==> config.mk <==
export PLATFORM = ihp-sg13g2
export DESIGN_NAME = mips_mc_control_fsm
export DESIGN_NICKNAME = d
export VERILOG_FILES = /design/src/rtl/mips_mc_control_fsm.sv
export SDC_FILE = /design/constraint.sdc
export NUM_CORES = 1
export LEC_CHECK = 0
export BUFFER_PORTS_ARGS = -buffer_cell sg13g2_buf_4
export CAP_MARGIN = 20
export CORE_AREA = 18 18 81 84
export DETAILED_ROUTE_END_ITERATION = 12
export DIE_AREA = 0 0 99 102
export SETUP_SLACK_MARGIN = 0.15
export SLEW_MARGIN = 25
export SYNTH_ARGS = -nofsm -noshare
export SYNTH_HDL_FRONTEND = slang
export SYNTH_SLANG_ARGS = --single-unit
==> constraint.sdc <==
create_clock -name clk -period 2.3 [get_ports clk]
set_input_delay 0.575 -clock clk [delete_from_list [all_inputs] [get_ports clk]]
set_output_delay 0.575 -clock clk [all_outputs]
set_load 0.005 [all_outputs]
==> src/rtl/mips_mc_control_fsm.sv <==
// Main control FSM of the multi-cycle MIPS core: sequences fetch, decode, execute,
// memory and writeback, and drives the PC load enable and datapath selects.
module mips_mc_control_fsm #(
    parameter int unsigned OPCODE_WIDTH = 6,
    parameter int unsigned STATE_WIDTH  = 4
) (
    input  logic                    clk,
    input  logic                    rst_n,
    input  logic [OPCODE_WIDTH-1:0] opcode,
    input  logic                    zero,
    input  logic                    mem_ready,
    output logic                    pc_en,
    output logic [1:0]              pc_src,
    output logic                    iord,
    output logic                    mem_read,
    output logic                    mem_write,
    output logic                    ir_write,
    output logic                    reg_dst,
    output logic                    mem_to_reg,
    output logic                    reg_write,
    output logic                    alu_src_a,
    output logic [1:0]              alu_src_b,
    output logic [1:0]              alu_op,
    output logic                    illegal_op,
    output logic [STATE_WIDTH-1:0]  state_dbg
);

    localparam logic [OPCODE_WIDTH-1:0] OP_RTYPE = OPCODE_WIDTH'(6'b000000);
    localparam logic [OPCODE_WIDTH-1:0] OP_LW    = OPCODE_WIDTH'(6'b100011);
    localparam logic [OPCODE_WIDTH-1:0] OP_SW    = OPCODE_WIDTH'(6'b101011);
    localparam logic [OPCODE_WIDTH-1:0] OP_BEQ   = OPCODE_WIDTH'(6'b000100);
    localparam logic [OPCODE_WIDTH-1:0] OP_J     = OPCODE_WIDTH'(6'b000010);
    localparam logic [OPCODE_WIDTH-1:0] OP_ADDI  = OPCODE_WIDTH'(6'b001000);

    typedef enum logic [3:0] {
        S_START     = 4'd0,
        S_FETCH     = 4'd1,
        S_DECODE    = 4'd2,
        S_MEM_ADDR  = 4'd3,
        S_MEM_READ  = 4'd4,
        S_MEM_WB    = 4'd5,
        S_MEM_WRITE = 4'd6,
        S_EXECUTE   = 4'd7,
        S_R_WB      = 4'd8,
        S_BRANCH    = 4'd9,
        S_JUMP      = 4'd10,
        S_ADDI_EXEC = 4'd11,
        S_ADDI_WB   = 4'd12
    } state_t;

    state_t state;
    state_t state_next;
    logic   pc_write;
    logic   pc_write_cond;

    // State register; reset forces START so every strobe decodes low immediately.
    always_ff @(posedge clk or negedge rst_n) begin
        if (!rst_n) begin
            state <= S_START;
        end else begin
            state <= state_next;
        end
    end

    // Next-state and output decode.
    always_comb begin
        state_next    = S_FETCH;
        pc_write      = 1'b0;
        pc_write_cond = 1'b0;
        pc_src        = 2'b00;
        iord          = 1'b0;
        mem_read      = 1'b0;
        mem_write     = 1'b0;
        ir_write      = 1'b0;
        reg_dst       = 1'b0;
        mem_to_reg    = 1'b0;
        reg_write     = 1'b0;
        alu_src_a     = 1'b0;
        alu_src_b     = 2'b00;
        alu_op        = 2'b00;
        illegal_op    = 1'b0;

        case (state)
            S_START: begin
                state_next = S_FETCH;
            end
            S_FETCH: begin
                mem_read   = 1'b1;
                alu_src_b  = 2'b01;
                ir_write   = mem_ready;
                pc_write   = mem_ready;
                state_next = mem_ready ? S_DECODE : S_FETCH;
            end
            S_DECODE: begin
                alu_src_b = 2'b11;
                case (opcode)
                    OP_RTYPE:     state_next = S_EXECUTE;
                    OP_LW, OP_SW: state_next = S_MEM_ADDR;
                    OP_BEQ:       state_next = S_BRANCH;
                    OP_J:         state_next = S_JUMP;
                    OP_ADDI:      state_next = S_ADDI_EXEC;
                    default: begin
                        illegal_op = 1'b1;
                        state_next = S_FETCH;
                    end
                endcase
            end
            S_MEM_ADDR: begin
                alu_src_a = 1'b1;
                alu_src_b = 2'b10;
                if (opcode == OP_LW) begin
                    state_next = S_MEM_READ;
                end else if (opcode == OP_SW) begin
                    state_next = S_MEM_WRITE;
                end else begin
                    state_next = S_FETCH;
                end
            end
            S_MEM_READ: begin
                mem_read   = 1'b1;
                iord       = 1'b1;
                state_next = mem_ready ? S_MEM_WB : S_MEM_READ;
            end
            S_MEM_WB: begin
                mem_to_reg = 1'b1;
                reg_write  = 1'b1;
            end
            S_MEM_WRITE: begin
                mem_write  = 1'b1;
                iord       = 1'b1;
                state_next = mem_ready ? S_FETCH : S_MEM_WRITE;
            end
            S_EXECUTE: begin
                alu_src_a  = 1'b1;
                alu_op     = 2'b10;
                state_next = S_R_WB;
            end
            S_R_WB: begin
                reg_dst   = 1'b1;
                reg_write = 1'b1;
            end
            S_BRANCH: begin
                alu_src_a     = 1'b1;
                alu_op        = 2'b01;
                pc_src        = 2'b01;
                pc_write_cond = 1'b1;
            end
            S_JUMP: begin
                pc_src   = 2'b10;
                pc_write = 1'b1;
            end
            S_ADDI_EXEC: begin
                alu_src_a  = 1'b1;
                alu_src_b  = 2'b10;
                state_next = S_ADDI_WB;
            end
            S_ADDI_WB: begin
                reg_write = 1'b1;
            end
            default: begin
                state_next = S_FETCH;
            end
        endcase
    end

    assign pc_en     = pc_write | (pc_write_cond & zero);
    assign state_dbg = STATE_WIDTH'(state);

endmodule

==> results of run 1 <==
==> synth_stat cells (all sizes together) (2+ instances only) <==
library cell   n
nor2          15
o21ai         10
a21oi          7
nand2b         7
buf            6
nand2          6
inv            5
nand3          5
dfrbpq         4
nor3           4
and2           3
nor4           3
nand4          2
or2            2
==> layout make-up <==
class	instances	area (um^2)
fill	291	2600
multi-input combinational	72	694.9
timing repair buffer	35	464.5
sequential	4	196.0
clock buffer	3	27.22
inverter	5	27.22
==> layer usage <==
layer	share of wire, %	vias to the layer above	global-route usage, %
Metal1	-	365	-
Metal4	2.4	0	0
Metal2	50	295	10.30
Metal3	48	14	6.132
Metal5	0	-	0
==> worst max-delay path: stages <==
cell and delay (ns):
buf_4 0.07, and2_1 0.10, a22oi_1 0.11, a21oi_1 0.09
nor3_1 0.09, buf_4 0.12
==> power breakdown <==
group	total [uW]	switching (uW)	internal, uW
clock	44.3	18.7	25.4
sequential	132	15.7	116
combinational	248	115	133
==> per-stage QoR <==
stage | hold WS, ns | worst slack [ns] | area, um^2
2_1_floorplan | 0.4204 | 0.7765 | 1025
3_3_place_gp | 0.4777 | 0.5824 | 1383
3_5_place_dp | 0.4933 | 0.5785 | 1383
4_1_cts | 0.5130 | 0.5782 | 1410
5_1_grt | 0.5691 | 0.4904 | 1410
6_report | 0.4966 | 0.5720 | 1410
==> how the worst min path moves through the flow <==
stage / startpoint / cells after the start / end
2_1_floorplan: state_dbg[2]$_DFF_PN0_ / 4 / state_dbg[3]$_DFF_PN0_
3_3_place_gp: state_dbg[1]$_DFF_PN0_ / 3 / state_dbg[3]$_DFF_PN0_
6_report: state_dbg[1]$_DFF_PN0_ / 3 / state_dbg[3]$_DFF_PN0_
5_1_grt: state_dbg[1]$_DFF_PN0_ / 3 / state_dbg[3]$_DFF_PN0_
3_5_place_dp: state_dbg[1]$_DFF_PN0_ / 3 / state_dbg[3]$_DFF_PN0_
4_1_cts: state_dbg[1]$_DFF_PN0_ / 3 / state_dbg[3]$_DFF_PN0_
==> placed cells by master (no fill, tap or decap), types with 3 or more instances in the layout <==
cell      Yosys  routed
nand2b_2      3       3
a21oi_1       7       7
nand2b_1      4       4
and2_1        3       3
o21ai_1      10      10
buf_2         0       3
buf_1         1       6
inv_1         5       5
dfrbpq_1      4       4
nand3_1       5       5
buf_4         2      29
nor3_1        4       4
nor2_1       15      15
nand2_1       5       5
==> kinds of logic (layout without fill, tap and decap cells) <==
group	count (synthesis)	after routing	share of synthesized area, %
AO/OA/AOI/OAI	19	19	17.34
XOR/XNOR	2	2	2.832
buffers and inverters	11	43	13.10
flip-flops	4	4	19.12
AND/OR/NAND/NOR	51	51	47.61
==> results.cfg, run 1 <==
[setup_path]
critPathArrivalTime_ns = 1.15
worstPathRequired_ns = 1.73
r2r_setup_slack_ns = 1.30
reg2reg_from = state_dbg[0]$_DFF_PN0_
crit_type = in2out
timing.rr.end = state_dbg[1]$_DFF_PN0_
reg2regPathDepth = 5
crit_end = illegal_op
cp-start-kind = primary input
setup.worst_path.start = opcode[0]
critPathMaxFanout = 4
cp-end-kind = primary output

[route]
firstDrtPassIters = 4
drc = 0
drt-initial-drc-count = 24
via_count = 674
wl_metal4_um = 63
viasPerCell = 5.664
wl_um = 2657
wl_per_cell_um = 22.33
metal3_length_um = 1263
wl_metal2_um = 1331
ant_nets = 0

[finish]
nets = 131
final_util_pct = 35.16
instances_no_fill = 119
drive_above_1_share_pct = 31.93
diodes = 0
syn_to_final_growth_pct = 37.52
largest_reg_flops = 4

[yosys]
synthTopCellsByArea = dfrbpq_1 19%, nor2_1 11%, o21ai_1 8.8%
synth_cell_types = 27
ys_ff_latch = 4
synth_top_area_share_pct = 19.12
syn-num-nets = 97
ys_seq_area_share_pct = 19.12
avgSynthCellArea_um2 = 11.78
synthCells = 87
synth.yosys.warnings = 1
synth-main-ff-cell = dfrbpq_1
netlist_area_mm2 = 0.001025
synth_top_cell_by_area = dfrbpq_1

[clocking]
clock-sinks = 4
cts-htree-levels = 1
cts_tree = built
clk_pin_slew_ns = 0.03
cts_hold_buffers = 0
cts_root_buf = buf_2
cts_buffer_depth = 2
cts_setup_buffers = 0
cts_buffers = 3
insertion_delay_ns = 0.14
cts_resized = 0

[sta]
rsz0062_at_grt = false
hold_violations = 0
skew_ns = 0.005986
setup_viol_count_final = 0
slew_headroom_pct = 92.10
drv_fanout = 0
tightest_slew_ns = 0.1981
fmaxAchievable_mhz = 578.7
fin_tns_setup_ns = 0
fin_crit_sh_pct = 75.13
finalCriticalPeriod_ns = 1.728
final_max_slew_viol_count = 0

[floorplan]
rows = 17
die_x_um = 99
dieArea_mm2 = 0.01010
tap_cells = 0
die_h_um = 102
core_area_mm2 = 0.004010
start_util_pct = 25.57
pin_count = 30

[job]
cap_viol_max_count = 0

[grt]
overflow = 0
grt_pass1_wl_um = 4384
grt_usage_pct = 4.005
grt_max_degree = 9
grt_pass1_vias = 710
antenna_found_initial = 0

[placed_design]
placedCellCount = 116
port_buffers = 29
dp_hpwl_um = 2260
place.gp.congestion = 0.4983

[min_path]
hp-class = reg2reg

[pwr]
power_uw = 424.4
pwr_density_cell_mw_per_mm2 = 301.1
ir_drop_v = 0.001067
p_leak_uw = 0.1672

[run_status]
outcome = finished, final reports clean
(Power assumes the default switching activity.)
==> inputs of run 2 (changes only) <==
ABC_AREA = 1   (was unset)
clock period = 1.8 ns   (was 2.3 ns; I/O delays follow)
==> run 2 against run 1 <==
Against the previous run: global-route usage decreased by 0.48 points; final cell count decreased by 5.0%; sequential share of layout area increased by 0.98 points; die area unchanged; design area decreased by 6.6%; largest power group unchanged; routed wire length decreased by 11%; highest routed layer unchanged; clock power increased by 28%.
==> results.cfg, run 2 <==
[run_status]
outcome = finished, final reports clean

[grt]
grt_pass1_vias = 638
grt_usage_pct = 3.525
overflow = 0
antenna_found_initial = 0
grt_max_degree = 8
grt_pass1_wl_um = 3967

[finish]
final_util_pct = 32.85
final_cell_mix = 29 x buf_4, 18 x nor2_1, 13 x nand2_1, 8 x nor2_2, 8 x nand3_1
diodes = 0
seqCellArea_um2 = 196.0
drive_above_1_share_pct = 45.13
multi_input_area_um2 = 606.0
nFillCells = 286
final_common_cell = buf_4
syn_to_final_growth_pct = 50.31
nets = 125
largest_reg_flops = 4
instances_no_fill = 113

[pwr]
pwr_density_cell_mw_per_mm2 = 380.2
ir_drop_v = 0.002539
power_uw = 500.8
p_leak_uw = 0.1755

[clocking]
cts_buffers = 3
clk_pin_slew_ns = 0.03
cts_resized = 0
cts_buffer_depth = 2
cts_tree = built
cts_root_buf = buf_2
cts_setup_buffers = 0
insertion_delay_ns = 0.14
clock-sinks = 4
cts_hold_buffers = 0
cts-htree-levels = 1

[yosys]
synth_top_cell_by_area = dfrbpq_1
synth_common_cells = 18 x nor2_1, 13 x nand2_1, 8 x nand3_1, 8 x nor2_2
avgSynthCellArea_um2 = 10.69
syn-num-nets = 92
synthTopCellsByArea = dfrbpq_1 22%, nor2_1 15%, nand2_1 11%
netlist_area_um2 = 876.4
synth_cell_types = 18
ys_ff_latch = 4
synth.yosys.warnings = 1
synth_top_area_share_pct = 22.36
synthCells = 82
yosysMostFrequentCell = nor2_1
ys_seq_area_share_pct = 22.36
synth-main-ff-cell = dfrbpq_1

[sta]
hold_violations = 0
tightest_slew_ns = 0.2666
fin_crit_sh_pct = 81.60
fin_tns_setup_ns = 0
rsz0062_at_grt = false
fmaxAchievable_mhz = 680.8
skew_ns = 0.0006948
finalCriticalPeriod_ns = 1.469
finalWorstSetupSlack_ns = 0.3312
setup_viol_count_final = 0
drv_fanout = 0
slew_headroom_pct = 89.37
final_max_slew_viol_count = 0

[setup_path]
cp_top_family = simple AND/OR/NAND/NOR gates
cp-start-kind = flop
critPathArrivalTime_ns = 1.02
crit_type = reg2out
worst-path-buf-inv = 2
critPathMaxFanout = 7
worstPathRequired_ns = 1.35
worst_path_largest_cell_delay_ns = 0.28
cp_slowest_cell = dfrbpq_1
path_cells = inv_2, nor4_2, nand2_1, nor2_1, buf_4
cp-end-kind = primary output

[route]
drt-initial-drc-count = 49
wl_per_cell_um = 20.84
wl_um = 2355
ant_nets = 0
viasPerCell = 5.301
drc = 0
via_count = 599
firstDrtPassIters = 4

[floorplan]
rows = 17
die_x_um = 99
dieArea_mm2 = 0.01010
start_util_pct = 21.86
pin_count = 30
die_h_um = 102
tap_cells = 0
core_area_mm2 = 0.004010

[min_path]
hp-class = in2async

[placed_design]
placedCellCount = 110
pre_cts_ws_ns = 0.3399
dp_hpwl_um = 2050
place.gp.congestion = 0.5056
port_buffers = 29

[job]
cap_viol_max_count = 0
[run 2: stage by stage]
step	area [um^2]	hold WS [ns]
2_1_floorplan	876.4	0.4366
3_3_place_gp	1290	0.5072
3_5_place_dp	1290	0.5017
4_1_cts	1317	0.4957
5_1_grt	1317	0.4900
6_report	1317	0.4974
[run 2: path summary, 6_finish.rpt]
kind	from	to	slack, ns	cells after the start
worst max-delay path	state_dbg[1]$_DFF_PN0_	illegal_op	0.33	5
worst min-delay path	rst_n	state_dbg[0]$_DFF_PN0_	0.50	1
worst max register to register	state_dbg[1]$_DFF_PN0_	state_dbg[1]$_DFF_PN0_	0.92	7
worst min register to register	state_dbg[2]$_DFF_PN0_	state_dbg[1]$_DFF_PN0_	0.50	3
max in group asynchronous	rst_n	state_dbg[3]$_DFF_PN0_	1.28	1
min in group clk	state_dbg[2]$_DFF_PN0_	state_dbg[1]$_DFF_PN0_	0.50	3
[run 2: layout make-up]
| class | instances | share of cell area, % |
|---|---|---|
| clock buffer | 3 | 2.066 |
| inverter | 10 | 5.096 |
| multi-input combinational | 67 | 46.01 |
| sequential | 4 | 14.88 |
| timing repair buffer | 29 | 31.96 |
[run 2: where the power goes]
part	switching, uW	internal [uW]
clock network	24.1	32.5
logic	120	145
registers	30.0	149
total	174	326
[run 2: kinds of logic (layout without fill, tap and decap cells)]
family                 count (synthesis)  count (layout)  synth area share, %
and+or+nand+nor                       62              62                63.15
DFF                                    4               4                22.36
AOI/OAI and AO/OA                      5               5                6.004
buffers and inverters                 11              42                8.489
[run 2: worst reg2reg max path, stage by stage, from the launching register on]
cell and delay (ns):
dfrbpq_1 0.28, nand2_2 0.12, inv_2 0.06, nand2_2 0.06, nand2b_1 0.11, nor2_1 0.06
nor2_1 0.04, nand2_1 0.03
[run 2: routing by layer]
layer,wire [um],track usage [%]
Metal3,1084,5.203
Metal5,0,0
Metal4,51,0
Metal2,1220,9.309
==> inputs of run 3 (changes only) <==
clock period = 1.32 ns   (was 1.8 ns; I/O delays follow)
==> run 3 against run 2 <==
Against the previous run: worst hold slack got worse by 0.12 ns; routed wire length is 36% higher; worst setup slack worse by 0.22 ns; critical endpoint is now mem_read.
==> results.cfg, run 3 (synthesis results as in run 2) <==
[route]
drt-initial-drc-count = 76
viasPerCell = 4.955
wl_metal4_um = 70
ant_nets = 0
metal3_length_um = 1231
wl_per_cell_um = 20.67
firstDrtPassIters = 4
wl_metal2_um = 1898
wl_um = 3204
via_count = 768
drc = 0

[pwr]
pwr_density_cell_mw_per_mm2 = 522.7
p_sw_share_pct = 34.72
power.switching_uw = 319.1
power_uw = 919.1
internal_power_uw = 599.8
p_leak_uw = 0.1516
p_seq_share_pct = 25.6
power_frac_comb_pct = 66.3
ir_drop_v = 0.005751
clkPwrFrac_pct = 8.1

[clocking]
cts_buffer_depth = 2
cts_tree = built
cts-htree-levels = 1
cts_root_buf = buf_2
clock-sinks = 4
cts_buffers = 3
clk_pin_slew_ns = 0.03
insertion_delay_ns = 0.14
cts_hold_buffers = 0

[grt]
antenna_found_initial = 0
grt_usage_pct = 4.193
overflow = 0
grt_util_metal4_pct = 0
metal2_usage_pct = 11.66
grt_pass1_wl_um = 4694
grt_max_degree = 8
grt_pass1_vias = 751
use_metal3_pct = 5.723
busiest_layer = Metal2

[run_status]
outcome = finished, final reports clean

[floorplan]
pin_count = 30
start_util_pct = 21.86
dieArea_mm2 = 0.01010
die_x_um = 99
rows = 17
tap_cells = 0
die_h_um = 102
core_area_mm2 = 0.004010

[setup_path]
cp_slowest_cell = dfrbpq_2
crit_type = reg2out
cp-start-kind = flop
cp-end-kind = primary output
critPathArrivalTime_ns = 0.88
path_cells = inv_4, buf_1, nand3_1, nor2_1, a21o_1, buf_4
critPathMaxFanout = 5
worstPathRequired_ns = 0.99
reg2reg_from = state_dbg[0]$_DFF_PN0_
worst_path_largest_cell_delay_ns = 0.21
setup.worst_path.start = state_dbg[0]$_DFF_PN0_

[sta]
fin_crit_sh_pct = 91.72
hold_violations = 0
setup_viol_count_final = 0
fmaxAchievable_mhz = 826.0
drv_fanout = 0
final_max_slew_viol_count = 0
finalCriticalPeriod_ns = 1.211
tightest_slew_ns = 0.1720
rsz0062_at_grt = true
slew_headroom_pct = 93.14
fin_tns_setup_ns = 0
skew_ns = 0.003061

[finish]
nets = 167
final_common_cell = buf_1
syn_to_final_growth_pct = 100.6
largest_reg_flops = 4
nFillCells = 275
drive_above_1_share_pct = 50.32
final_cell_mix = 33 x buf_1, 26 x buf_4, 16 x nor2_2, 11 x nand2_1
final_util_pct = 43.85
diodes = 0

[placed_design]
port_buffers = 29
dp_hpwl_um = 2116
place.gp.congestion = 0.5063

[job]
cap_viol_max_count = 0

[min_path]
hp-class = in2async
[run 3: worst paths after layout]
kind                                     endpoint  depth (start not counted)  slack, ns
max                                      mem_read                          6       0.11
min                        state_dbg[3]$_DFF_PN0_                          1       0.38
max reg2reg                state_dbg[1]$_DFF_PN0_                         13       0.18
min reg2reg                state_dbg[2]$_DFF_PN0_                          3       0.55
max in group asynchronous  state_dbg[2]$_DFF_PN0_                          1       0.92
min in group clk           state_dbg[1]$_DFF_PN0_                          5       0.47
[run 3: stage by stage]
stage,hold slack (ns),instances,area (um^2),setup WS [ns]
2_1_floorplan,0.4270,82,876.4,0.3334
3_3_place_gp,0.5076,112,1305,0.1468
3_5_place_dp,0.5023,112,1305,0.08782
4_1_cts,0.3763,138,1542,0.1531
5_1_grt,0.3699,155,1758,0.04001
6_report,0.3797,155,1758,0.1093
[run 3: worst max-delay path: cells and delay by family, from the launching register on]
family | cells | cell delay (ns)
compound gates | 1 | 0.11
simple gates | 2 | 0.24
flops | 1 | 0.21
buf+inv | 3 | 0.19
[run 3: repair_timing]
item / in CTS / in global routing
setup endpoints to repair: 10 / 11
pin swaps: 8 / 11
resized for setup: 14 / 17
setup buffers: 23 / 17
[run 3: cell type report]
cell class	instances	area [um^2]	area share, %
sequential	4	203.2	11.56
timing repair buffer	71	798.3	45.41
multi-input combinational	67	655.0	37.25
inverter	10	74.39	4.231
clock buffer	3	27.22	1.548
[run 3: power groups by stage]
stage	Clock, uW	Combinational, uW	Sequential [uW]
6_report	74.2	609	236
5_1_grt	84.0	680	238
4_1_cts	77.1	482	231
3_5_place_dp	0	382	239
3_3_place_gp	0	378	240
2_1_floorplan	0	165	238
[run 3: routing by layer]
layer,part of all wire [%],up-vias
Metal5,0.094,-
Metal1,-,410
Metal3,38,23
Metal4,2.2,2
Metal2,59,333
